**src/rtl/mem_master.sv**
```systemverilog
// mem_master: serialises byte/halfword/word load-store requests onto a
// word-only data memory port. Sub-word stores are done as read-modify-write.
// Faulting requests (out of range or misaligned) complete with resp_err and
// never touch memory.
module mem_master (
    input  logic        clk,
    input  logic        reset,
    input  logic        req_valid,
    output logic        req_ready,
    input  logic [2:0]  req_op,
    input  logic [31:0] req_addr,
    input  logic [31:0] req_wdata,
    input  logic [31:0] req_pc,
    output logic        resp_valid,
    output logic [31:0] resp_rdata,
    output logic        resp_err,
    output logic        mem_we,
    output logic [31:0] mem_addr,
    output logic [31:0] mem_wd,
    output logic [31:0] mem_pc,
    input  logic [31:0] mem_rd
);

    localparam logic [2:0] OP_LW  = 3'b000;
    localparam logic [2:0] OP_LH  = 3'b001;
    localparam logic [2:0] OP_LHU = 3'b010;
    localparam logic [2:0] OP_LB  = 3'b011;
    localparam logic [2:0] OP_LBU = 3'b100;
    localparam logic [2:0] OP_SW  = 3'b101;
    localparam logic [2:0] OP_SH  = 3'b110;
    localparam logic [2:0] OP_SB  = 3'b111;

    typedef enum logic [2:0] {
        S_IDLE   = 3'd0,
        S_LOAD   = 3'd1,
        S_WRITE  = 3'd2,
        S_RMW_RD = 3'd3,
        S_RMW_WR = 3'd4,
        S_RESP   = 3'd5
    } state_t;

    state_t      state_q, state_d;
    logic [2:0]  op_q, op_d;
    logic [31:0] addr_q, addr_d;
    logic [31:0] wdata_q, wdata_d;
    logic [31:0] pc_q, pc_d;
    logic        err_q, err_d;
    // Holds the extracted load result, or the raw word read during RMW.
    logic [31:0] word_q, word_d;

    // Out-of-range or misaligned access for the given op.
    function automatic logic addr_fault(input logic [2:0] op, input logic [31:0] addr);
        logic f;
        f = 1'b0;
        if (addr >= 32'h0000_3000) begin
            f = 1'b1;
        end else begin
            case (op)
                OP_LW, OP_SW:        f = (addr[1:0] != 2'b00);
                OP_LH, OP_LHU, OP_SH: f = addr[0];
                default:             f = 1'b0;
            endcase
        end
        return f;
    endfunction

    // Select the addressed lane(s) of a word and extend to 32 bits.
    function automatic logic [31:0] load_extract(input logic [2:0] op, input logic [1:0] lane,
                                                 input logic [31:0] word);
        logic [7:0]  b;
        logic [15:0] h;
        logic [31:0] r;
        case (lane)
            2'd0:    b = word[7:0];
            2'd1:    b = word[15:8];
            2'd2:    b = word[23:16];
            default: b = word[31:24];
        endcase
        h = lane[1] ? word[31:16] : word[15:0];
        case (op)
            OP_LW:   r = word;
            OP_LH:   r = {{16{h[15]}}, h};
            OP_LHU:  r = {16'h0000, h};
            OP_LB:   r = {{24{b[7]}}, b};
            OP_LBU:  r = {24'h000000, b};
            default: r = 32'h0000_0000;
        endcase
        return r;
    endfunction

    // Replace the addressed lane(s) of the read word with store data.
    function automatic logic [31:0] store_merge(input logic [2:0] op, input logic [1:0] lane,
                                                input logic [31:0] word, input logic [31:0] wdata);
        logic [31:0] r;
        r = word;
        case (op)
            OP_SH: begin
                if (lane[1]) begin
                    r[31:16] = wdata[15:0];
                end else begin
                    r[15:0] = wdata[15:0];
                end
            end
            OP_SB: begin
                case (lane)
                    2'd0:    r[7:0]   = wdata[7:0];
                    2'd1:    r[15:8]  = wdata[7:0];
                    2'd2:    r[23:16] = wdata[7:0];
                    default: r[31:24] = wdata[7:0];
                endcase
            end
            default: r = wdata;
        endcase
        return r;
    endfunction

    // State and latched-request registers with synchronous active-low reset.
    always_ff @(posedge clk) begin
        if (!reset) begin
            state_q <= S_IDLE;
            op_q    <= 3'b000;
            addr_q  <= 32'h0000_0000;
            wdata_q <= 32'h0000_0000;
            pc_q    <= 32'h0000_0000;
            err_q   <= 1'b0;
            word_q  <= 32'h0000_0000;
        end else begin
            state_q <= state_d;
            op_q    <= op_d;
            addr_q  <= addr_d;
            wdata_q <= wdata_d;
            pc_q    <= pc_d;
            err_q   <= err_d;
            word_q  <= word_d;
        end
    end

    // Next-state logic: accept in IDLE, sample memory in LOAD/RMW_RD.
    always_comb begin
        state_d = state_q;
        op_d    = op_q;
        addr_d  = addr_q;
        wdata_d = wdata_q;
        pc_d    = pc_q;
        err_d   = err_q;
        word_d  = word_q;
        case (state_q)
            S_IDLE: begin
                if (req_valid) begin
                    op_d    = req_op;
                    addr_d  = req_addr;
                    wdata_d = req_wdata;
                    pc_d    = req_pc;
                    err_d   = addr_fault(req_op, req_addr);
                    word_d  = 32'h0000_0000;
                    if (addr_fault(req_op, req_addr)) begin
                        state_d = S_RESP;
                    end else begin
                        case (req_op)
                            OP_SW:        state_d = S_WRITE;
                            OP_SH, OP_SB: state_d = S_RMW_RD;
                            default:      state_d = S_LOAD;
                        endcase
                    end
                end else begin
                    state_d = S_IDLE;
                end
            end
            S_LOAD: begin
                word_d  = load_extract(op_q, addr_q[1:0], mem_rd);
                state_d = S_RESP;
            end
            S_WRITE:  state_d = S_RESP;
            S_RMW_RD: begin
                word_d  = mem_rd;
                state_d = S_RMW_WR;
            end
            S_RMW_WR: state_d = S_RESP;
            S_RESP:   state_d = S_IDLE;
            default:  state_d = S_IDLE;
        endcase
    end

    // Outputs decoded from registered state; memory strobes only in write states.
    always_comb begin
        req_ready  = 1'b0;
        resp_valid = 1'b0;
        resp_err   = 1'b0;
        resp_rdata = 32'h0000_0000;
        mem_we     = 1'b0;
        mem_wd     = 32'h0000_0000;
        mem_pc     = pc_q;
        mem_addr   = {addr_q[31:2], 2'b00};
        case (state_q)
            S_IDLE: begin
                req_ready = 1'b1;
                mem_addr  = 32'h0000_0000;
            end
            S_WRITE: begin
                mem_we = 1'b1;
                mem_wd = wdata_q;
            end
            S_RMW_WR: begin
                mem_we = 1'b1;
                mem_wd = store_merge(op_q, addr_q[1:0], word_q, wdata_q);
            end
            S_RESP: begin
                resp_valid = 1'b1;
                resp_err   = err_q;
                if (op_q <= OP_LBU) begin
                    resp_rdata = word_q;
                end else begin
                    resp_rdata = 32'h0000_0000;
                end
            end
            default: begin
                req_ready = 1'b0;
            end
        endcase
    end

endmodule

```
**config.mk**
```make
export PLATFORM = asap7
export DESIGN_NAME = mem_master
export DESIGN_NICKNAME = d
export VERILOG_FILES = /design/src/rtl/mem_master.sv
export SDC_FILE = /design/constraint.sdc
export NUM_CORES = 1
export LEC_CHECK = 0
export BUFFER_PORTS_ARGS = -buffer_cell BUFx2_ASAP7_75t_R
export CORE_AREA = 1.5 1.5 19.5 19.7
export CORNER = WC
export DETAILED_ROUTE_END_ITERATION = 7
export DIE_AREA = 0 0 21 21.2
export PLACE_DENSITY = 0.73
export SETUP_SLACK_MARGIN = 30.0
export SKIP_CTS_REPAIR_TIMING = 1
export SYNTH_ARGS = -nofsm -noshare
export SYNTH_HDL_FRONTEND = slang
export SYNTH_SLANG_ARGS = --single-unit
```
**constraint.sdc**
```tcl
# times in ps, capacitances in fF
create_clock -name clk -period 1180 [get_ports clk]
set_clock_uncertainty 5 [all_clocks]
set_input_delay 0 -clock clk [delete_from_list [all_inputs] [get_ports clk]]
set_output_delay 0 -clock clk [all_outputs]
set_load 0.5 [all_outputs]
```
==> results of run 1 <==
## worst register-to-register path: stages, from the launching register on
cell      delay (ps)
DFFHQNx1         108
INVx1             52
OR3x1             37
BUFx5             83
BUFx6f           154
OR2x2            108
BUFx2             28
OA211x2           39
## final timing paths
kind,from,to,slack [ps],cells past startpoint
max reg2reg,state_q[0]$_SDFF_PN0_,mem_pc[31]$_SDFFE_PN0P_,542,7
min,req_pc[15],mem_pc[15]$_SDFFE_PN0P_,-52,3
max,addr_q[1]$_SDFFE_PN0P_,mem_wd[22],424,6
min reg2reg,mem_pc[25]$_SDFFE_PN0P_,mem_pc[25]$_SDFFE_PN0P_,109,2
## routing by layer
layer | wire, um | part of all wire (%) | global-route usage, %
M6 | 0 | 0 | 0
M5 | 198 | 5.6 | 3.91
M3 | 1680 | 47 | 15.7
M2 | 1230 | 35 | 18.3
M7 | 0 | 0 | 0
M4 | 455 | 13 | 4.66
## power by group
group | switching (W) | internal (W) | total, W
sequential | 0.0000190 | 0.000134 | 0.000153
clock | 0.0000431 | 0.0000657 | 0.000109
combinational | 0.0000617 | 0.0000805 | 0.000144
total | 0.000124 | 0.000280 | 0.000406
## placed cells by master (no fill, tap or decap), drive strengths merged, types with 5 or more instances in the layout
cell type  synthesis  layout
NOR2              60      60
AND3              23      23
BUF              204     551
DFFHQN           135     135
INV               54      58
NAND2             98      98
AND2              64      64
AO222             14      14
OA22              25      25
OR4                8       8
OAI22             32      32
OA21              43      43
AO21              61      61
OA211            128     128
OR2               37      37
OR3                8       8
AND4               5       5
## sequential cells by signal, summed over array words and instances (netlist names)
signal and cells:
addr_q 32, wdata_q 32, err_q 1, state_q 3, op_q 3, mem_pc 32
word_q 32
## logic make-up (layout without fill, tap and decap cells)
group / Yosys count / after routing / share of synthesized area, %
AOI/OAI and AO/OA: 310 / 310 / 30.0
and+or+nand+nor: 303 / 303 / 22.1
buffers and inverters: 258 / 609 / 15.0
DFF: 135 / 135 / 32.5
xor gates and xnor gates: 3 / 3 / 0.397
other: 1 / 2 / 0.0361
## per-stage QoR
step | hold WS, ps | instances | util [%] | power [W] | area [sq um]
6_report | -52.1 | 1494 | 47.6 | 0.000406 | 153
4_1_cts | -86.8 | 1243 | 41.9 | 0.000388 | 134
2_1_floorplan | 19.9 | 1011 | - | 0.000271 | 121
5_1_grt | -58.5 | 1494 | 47.6 | 0.000418 | 153
3_3_place_gp | 50.1 | 1211 | 40.3 | 0.000281 | 129
3_5_place_dp | 50.6 | 1211 | 40.3 | 0.000282 | 129
## final cells by class
cell class	count	share of cell area (%)
multi-input cells	616	41.6
clock buffers	28	3.19
flip-flops and latches	135	25.8
clock inverters	4	0.210
tie cells	2	0.0573
repair buffers	523	25.1
inverters	54	1.56
well taps	132	2.52
==> impl_results.md, run 1 <==
- Status: finished, violations left
- Failing checks: negative hold slack
- Slew @ Worst Pin: 282 ps
- Asr flop ratio synth: 0%
- Worst-path clk slew: 23 ps
- Pwr per Cell Area: 2660 mW/mm^2
- CTS sink count: 135
- I/O pin count: 266
- Pre-CTS setup slack: 553 ps
- Buf/Inv on CP: 2
- Synth warnings: 1
- Clock Latency Late Sink: 125 ps
- Setup TNS: 0 ps
- Final Hold Viols: 80
- CP max stage cell: DFFHQNx2
- # H-tree levels: 4
- Top cell type by total area after synthesis: DFFHQNx1
- RSZ-0062 raised after global routing: false
- Iter 0 DRT Violations: 300
- Arr. time, crit path: 751 ps
- CTS buffer count: 17
- CP max FO: 45
- DRC Markers: 0
- Mapped Area: 121 sq um
- Synth top area share: 32.5%
- Kind of cell adding the most delay to the critical path: buffers and inverters
- Routed WL per cell: 2.39 um
- IR Drop Worst-Case VDD: 910 uV
- Synth top area cells: DFFHQNx1 33%, OA211x2 12%, BUFx2 11%
- Most common cell in the netlist: BUFx2
- WP data required: 1175 ps
- MaxCap Viol Count: 0
- Final WS setup: 424 ps
- Crit path launch type: register
- TritonCTS clock tree: done
- Root Buffer: BUFx4
- Row Count: 66
- Antenna violation net count after detailed routing: 0
- Routability Congestion: 0.577
- Number of global-route vias before repair: 8570
- HPWL after DPL: 2470 um
- CP Capture Type: output port
- P&R area growth vs syn: 26.1%
- I/O Buffers: 263
- Pins Over Slew Limit: 0
- Mapped Avg Cell Area: 0.120 sq um
- Max Clk Rate: 1.32 GHz
- Fillcell total: 1527
- Max clock buf depth: 2
- Die X: 21 um
- Final period utilization: 64.1%
- Router iterations before antenna repair: 4
- Footprint of the multi-input gates: 63.5 sq um
- Via/cell ratio: 7.08
- Final Net Count: 1483
- Core footprint: 320 sq um
- Proportion of layout cells with a drive suffix above 1: 64.2%
- Sequential share of the synthesized area: 32.5%
- Storage cell area: 39.4 sq um
- Setup violators final: 0
- Detailed Route WL: 3570 um
- Worst min-delay path class: primary input to register
- Relative slew slack: 12.0%
- Largest net degree at the start of global routing: 97
- Total gr overflow: 0
- Critical path class: register to output port
- Hold_ws: -52.1 ps
- Lkg Pwr: 2020 nW
- First-pass GRT wire length: 4800 um
- Global Route Usage Sum: 8.62%
- Max stage delay on crit path: 190 ps
- DIE HEIGHT: 21.2 um
- CP Cell Sequence: INVx2 -> NAND2x1 -> AO21x1 -> OA21x2 -> OAI22x1 -> BUFx2
- Vias: 10600
- Post-synth top cells: 191 x BUFx2, 135 x DFFHQNx1, 128 x OA211x2
- Yosys cell types: 27
- #FFs+latches synth: 135
- Top_reg_cell synth: DFFHQNx1
- Tmin final: 756 ps
- Antenna Cells: 0
- DIE AREA: 445 sq um
- Starting Density: 37.8%
- Cells after synthesis: 1010
No activity file was read; power rests on OpenSTA's default activity.
==> run 2: changes to the inputs <==
--- a/config.mk
+++ b/config.mk
@@ -10,7 +10,7 @@
 export CORNER = WC
 export DETAILED_ROUTE_END_ITERATION = 7
 export DIE_AREA = 0 0 21 21.2
-export PLACE_DENSITY = 0.73
+export PLACE_DENSITY = 0.75
 export SETUP_SLACK_MARGIN = 30.0
 export SKIP_CTS_REPAIR_TIMING = 1
 export SYNTH_ARGS = -nofsm -noshare
==> constraint.sdc (replaced) <==
# times in ps, capacitances in fF
create_clock -name clk -period 620 [get_ports clk]
set_clock_uncertainty 5 [all_clocks]
set_input_delay 0 -clock clk [delete_from_list [all_inputs] [get_ports clk]]
set_output_delay 0 -clock clk [all_outputs]
set_load 0.5 [all_outputs]
==> run 2 against run 1 <==
The run still ends with negative hold slack unresolved; core utilization increased by 0.71 points; flip-flop and latch count unchanged; non-clock buffer count up 11; via count increased by 2.3%; die area is the same; first-iteration DRC count is 2.0% higher; register-to-register slack worse by 420 ps; cell count up 0.67%; wire length rose by 3.1%; sequential power rose by 90%; critical endpoint is now mem_wd[8]; largest cell class unchanged.
==> impl_results.md, run 2 (synthesis gave the netlist of run 1 again) <==
- Clock Latency Late Sink: 126 ps (about the same)
- CP max FO: 40 (-11%)
- Setup TNS: 0 ps (unchanged)
- Iter 0 DRT Violations: 306 (+2.0%)
- Max clock buf depth: 2 (unchanged)
- Routability Congestion: 0.595 (+3.1%)
- TritonCTS clock tree: done
- Final Non-Filler Cells: 1504 (+0.67%)
- Crit path launch type: register
- Tmin final: 572 ps
- # H-tree levels: 4 (unchanged)
- Via/cell ratio: 7.19 (+1.6%)
- Antenna violation net count after detailed routing: 0 (unchanged)
- Die X: 21 um (unchanged)
- Max stage delay on crit path: 121 ps (-69 ps)
- I/O pin count: 266 (unchanged)
- IR Drop Worst-Case VDD: 1770 uV (+95%)
- Arr. time, crit path: 567 ps (-184 ps)
- CP max stage cell: DFFHQNx2
- Setup violators final: 0 (unchanged)
- Final WS setup: 47.9 ps (-376 ps)
- DIE HEIGHT: 21.2 um (unchanged)
- Lkg Pwr: 2070 nW (+2.6%)
- Final period utilization: 92.3%
- Total gr overflow: 0 (unchanged)
- Pre-CTS setup slack: 151 ps (-402 ps)
- Row Count: 66 (unchanged)
- Router iterations before antenna repair: 4 (unchanged)
- HPWL after DPL: 2570 um (+4.3%)
- Proportion of layout cells with a drive suffix above 1: 64.9% (+0.70 points)
- First-pass GRT wire length: 4860 um (+1.3%)
- Pins Over Slew Limit: 0 (unchanged)
- MaxCap Viol Count: 0 (unchanged)
- WP data required: 615 ps (-560 ps)
- Most common cell after layout, fill and taps aside: BUFx2
- RSZ-0062 raised after global routing: false
- Number of global-route vias before repair: 8549 (-0.25%)
- Total Power: 0.000815 W (+100%)
- Failing checks: negative hold slack
- CP Cell Sequence: INVx2 -> BUFx5 -> OR3x1 -> OA22x2 -> OAI22x1 -> BUFx2
- CP Capture Type: output port
- I/O Buffers: 263 (unchanged)
- Relative slew slack: 14.5% (+2.5 points)
- Worst min-delay path class: primary input to register
- CTS buffer count: 17 (unchanged)
- Critical path class: register to output port
- P&R area growth vs syn: 28.0%
- Status: finished, violations left
- Core footprint: 320 sq um (unchanged)
- Routed WL per cell: 2.44 um (+2.4%)
- Final Hold Viols: 85 (+6.3%)
- Pwr per Cell Area: 5260 mW/mm^2 (+98%)
- Slew @ Worst Pin: 274 ps (-7.87 ps)
- Largest net degree at the start of global routing: 99 (+2.1%)
- Antenna Cells: 0 (unchanged)
- Global Route Usage Sum: 8.73% (+0.12 points)
- Most frequent cells in the layout: 524 x BUFx2, 132 x DFFHQNx1, 128 x OA211x2
- Placed instance count: 1222 (+0.91%)
- Kind of cell adding the most delay to the critical path: buffers and inverters
- Final Net Count: 1494 (+0.74%)
- Starting Density: 37.8% (unchanged)
- Max Clk Rate: 1.75 GHz
- Buf/Inv on CP: 3 (+1)
- Vias: 10800 (+2.3%)
- CTS sink count: 135 (unchanged)
- Detailed Route WL: 3680 um (+3.1%)
- DIE AREA: 445 sq um (unchanged)
- Root Buffer: BUFx4
- DRC Markers: 0 (unchanged)
- Worst-path clk slew: 23 ps (about the same)
- Hold_ws: -53.2 ps (-1.14 ps)
run 2: changes by cell type in the layout (fill, tap and decap cells not counted), sizes merged:
cell,previous run,this run
BUF,551,560
INV,58,59
run 2: worst paths after layout:
kind / start / end / slack (ps) / depth (start not counted)
worst max-delay path: addr_q[1]$_SDFFE_PN0P_ / mem_wd[8] / 48 / 6
worst min-delay path: req_pc[19] / mem_pc[19]$_SDFFE_PN0P_ / -53 / 3
worst max register to register: op_q[0]$_SDFFE_PN0P_ / word_q[1]$_SDFFE_PN0P_ / 119 / 7
worst min register to register: mem_pc[12]$_SDFFE_PN0P_ / mem_pc[12]$_SDFFE_PN0P_ / 109 / 2
run 2: worst register-to-register path, stage delays in order, from the launching register on:
cell and delay, ps:
DFFHQNx1 86, BUFx2 64, INVx1 47, AND2x2 49, AO221x1 73, AO222x2 76, AO222x2 65, BUFx2 31
run 2: metal layers:
layer  GRT usage [%]  wire length, um  share of wire (%)
M2              18.9             1230                 33
M3              15.3             1690                 46
M4              5.01              537                 15
M5              4.20              213                5.8
M6                 0                7               0.19
M7                 0                0                  0
run 2: per-stage QoR:
stage / cell area (sq um) / hold WS (ps) / util, %
2_1_floorplan: 121 / 19.9 / -
3_5_place_dp: 130 / 51.1 / 40.6
3_3_place_gp: 130 / 49.9 / 40.6
4_1_cts: 136 / -87.1 / 42.6
6_report: 155 / -53.2 / 48.4
5_1_grt: 155 / -62.3 / 48.4
run 2: where the power goes:
group | leakage, nW | switching (W) | internal, W
logic | 1560 | 0.000122 | 0.000154
registers | 373 | 0.0000344 | 0.000255
clock network | 130 | 0.0000875 | 0.000160
run 2: area by class of cell:
cell class	instances	area [sq um]
fill	1455	165
multi-input combinational	616	63.7
sequential	135	39.4
timing repair buffer	534	39.2
clock buffer	26	5.88
tap	132	3.85
inverter	54	2.38
clock inverter	5	0.437
tie	2	0.0875
==> run 3: changes to the inputs <==
--- a/config.mk
+++ b/config.mk
@@ -10,6 +10,7 @@
 export CORNER = WC
 export DETAILED_ROUTE_END_ITERATION = 7
 export DIE_AREA = 0 0 21 21.2
+export HOLD_SLACK_MARGIN = 15.0
 export PLACE_DENSITY = 0.75
 export SETUP_SLACK_MARGIN = 30.0
 export SKIP_CTS_REPAIR_TIMING = 1
==> run 3 against run 2 <==
The flow still finishes with violations (negative hold slack); cell count is 0.20% higher; core utilization is 0.068 points higher; non-clock buffer count is 3 higher; clock power hardly changed; register-to-register slack worse by 12 ps; power is 0.19% higher; count of clock-buffer cells in the layout stayed put; highest routed layer unchanged.
==> impl_results.md, run 3 (synthesis gave the netlist of run 1 again) <==
- Status: finished, violations left
- Failing checks: negative hold slack
- RSZ-0062 raised after global routing: false
- CP max stage cell: DFFHQNx2
- Routability Congestion: 0.595 (unchanged)
- Worst min-delay path class: primary input to register
- CP Cell Sequence: INVx2 -> BUFx5 -> OR3x1 -> OA22x2 -> OAI22x1 -> BUFx2
- Iter 0 DRT Violations: 328 (+7.2%)
- DIE AREA: 445 sq um (unchanged)
- Hold Path Sink: mem_pc[5]$_SDFFE_PN0P_
- IR Drop Worst-Case VDD: 1770 uV (-0.12%)
- Critical path class: register to output port
- Tmin final: 574 ps (+2.29 ps)
- Total gr overflow: 0 (unchanged)
- WHS Path Cells: 3 (unchanged)
- M3 wire length: 1700 um (+0.59%)
- Final Net Count: 1497 (+0.20%)
- Router iterations before antenna repair: 4 (unchanged)
- Max clock buf depth: 2 (unchanged)
- Slew @ Worst Pin: 279 ps (+4.95 ps)
- Total Power: 0.000816 W (+0.19%)
- Clock Latency Late Sink: 126 ps (about the same)
- MaxCap Viol Count: 0 (unchanged)
- CP max FO: 40 (unchanged)
- Max stage delay on crit path: 120 ps (about the same)
- Placed instance count: 1222 (unchanged)
- Lkg Pwr: 2080 nW (+0.39%)
- M2 wire length: 1240 um (+0.81%)
- Arr. time, crit path: 569 ps (+2 ps)
- First-pass GRT wire length: 4860 um (unchanged)
- Final Hold Viols: 84 (-1.2%)
- I/O Buffers: 263 (unchanged)
- Starting Density: 37.8% (unchanged)
- # H-tree levels: 4 (unchanged)
- Storage cell area: 39.4 sq um (unchanged)
- Final Non-Filler Cells: 1507 (+0.20%)
- Via/cell ratio: 7.16 (-0.45%)
- Relative slew slack: 12.9% (-1.5 points)
- Routed WL per cell: 2.44 um (about the same)
- CP Capture Type: output port
- Worst r2r path cells: 7 (unchanged)
- Footprint of the multi-input gates: 63.7 sq um (unchanged)
- Global Route Usage Sum: 8.73% (unchanged)
- Detailed Route WL: 3680 um (+0.22%)
- WP data required: 615 ps (about the same)
- CTS buffer count: 17 (unchanged)
- DIE HEIGHT: 21.2 um (unchanged)
- Die X: 21 um (unchanged)
- Max Clk Rate: 1.74 GHz (-0.40%)
- Fillcell total: 1452 (-0.21%)
- Pwr per Cell Area: 5260 mW/mm^2 (about the same)
- Critical R2R Launch: state_q[0]$_SDFF_PN0_
- TritonCTS clock tree: done
- DRC Markers: 0 (unchanged)
- Root Buffer: BUFx4
- Setup TNS: 0 ps (unchanged)
- Pins Over Slew Limit: 0 (unchanged)
- P&R area growth vs syn: 28.1%
- Antenna Cells: 0 (unchanged)
- Hold path start: req_pc[5]
- Hold_ws: -53.6 ps (-0.343 ps)
- CTS sink count: 135 (unchanged)
- Crit path launch type: register
- Final WS setup: 45.7 ps (-2.29 ps)
- Worst-path clk slew: 23 ps (about the same)
- Number of global-route vias before repair: 8549 (unchanged)
- Core footprint: 320 sq um (unchanged)
- Buf/Inv on CP: 3 (unchanged)
- Kind of cell adding the most delay to the critical path: buffers and inverters
- Final period utilization: 92.6% (+0.37 points)
- Antenna violation net count after detailed routing: 0 (unchanged)
- Pre-CTS setup slack: 151 ps (unchanged)
- Proportion of layout cells with a drive suffix above 1: 64.9% (+0.077 points)
- Most frequent cells in the layout: 527 x BUFx2, 132 x DFFHQNx1, 128 x OA211x2
- Largest net degree at the start of global routing: 99 (unchanged)
- Most common cell after layout, fill and taps aside: BUFx2
- Row Count: 66 (unchanged)
- Vias: 10800 (-0.25%)
- Reg2reg end: mem_pc[10]$_SDFFE_PN0P_
- M4 WL post-DR: 522 um (-2.8%)
- FF-to-FF setup slack: 107 ps (-12 ps)
- HPWL after DPL: 2570 um (unchanged)
- I/O pin count: 266 (unchanged)
- Setup violators final: 0 (unchanged)
run 3: changes by cell type in the layout (fill, tap and decap cells not counted):
cell   previous run  this run
BUFx2           524       527
run 3: report_power, final:
part | leakage (nW) | switching, W | internal (W)
registers | 373 | 0.0000343 | 0.000255
clock network | 130 | 0.0000874 | 0.000160
logic | 1570 | 0.000123 | 0.000155
total | 2080 | 0.000244 | 0.000570
run 3: worst max-delay path by stage:
stage / from / to / slack, ps / depth (start not counted)
after floorplan: op_q[0]$_SDFFE_PN0P_ / word_q[31]$_SDFFE_PN0P_ / 177 / 9
after global placement: addr_q[1]$_SDFFE_PN0P_ / mem_wd[18] / 158 / 7
after detailed placement: addr_q[1]$_SDFFE_PN0P_ / mem_wd[17] / 151 / 7
after CTS: addr_q[1]$_SDFFE_PN0P_ / mem_wd[17] / 12 / 7
after global routing: addr_q[1]$_SDFFE_PN0P_ / mem_wd[8] / 29 / 6
final: addr_q[1]$_SDFFE_PN0P_ / mem_wd[8] / 46 / 6
run 3: final cells by class:
class / instances / share of cell area (%)
Multi-Input combinational cell: 616 / 41.1
Clock buffer: 26 / 3.79
Tie cell: 2 / 0.0564
Inverter: 54 / 1.53
Sequential cell: 135 / 25.4
Timing Repair Buffer: 537 / 25.4
Tap cell: 132 / 2.48
Clock inverter: 5 / 0.282
run 3: per-layer routing:
layer  up-vias  global-route usage, %  part of all wire [%]
M6           0                      0                  0.19
M3         866                   15.3                    46
M1        4089                      -                     -
M5           2                   4.20                   5.9
M4         183                   5.01                    14
M7           -                      0                     0
M2        5646                   18.9                    34
run 3: metrics by stage:
step                      utilization, %  area (sq um)
final                               48.4           155
after global routing                48.4           155
after CTS                           42.6           136
after detailed placement            40.6           130
after global placement              40.6           130
after floorplan                        -           121
run 3: worst min-delay path, delay by kind of cell:
kind | cells | cell delay (ps)
buffers and inverters | 1 | 19
AOI/OAI and AO/OA | 1 | 31
and+or+nand+nor | 1 | 24
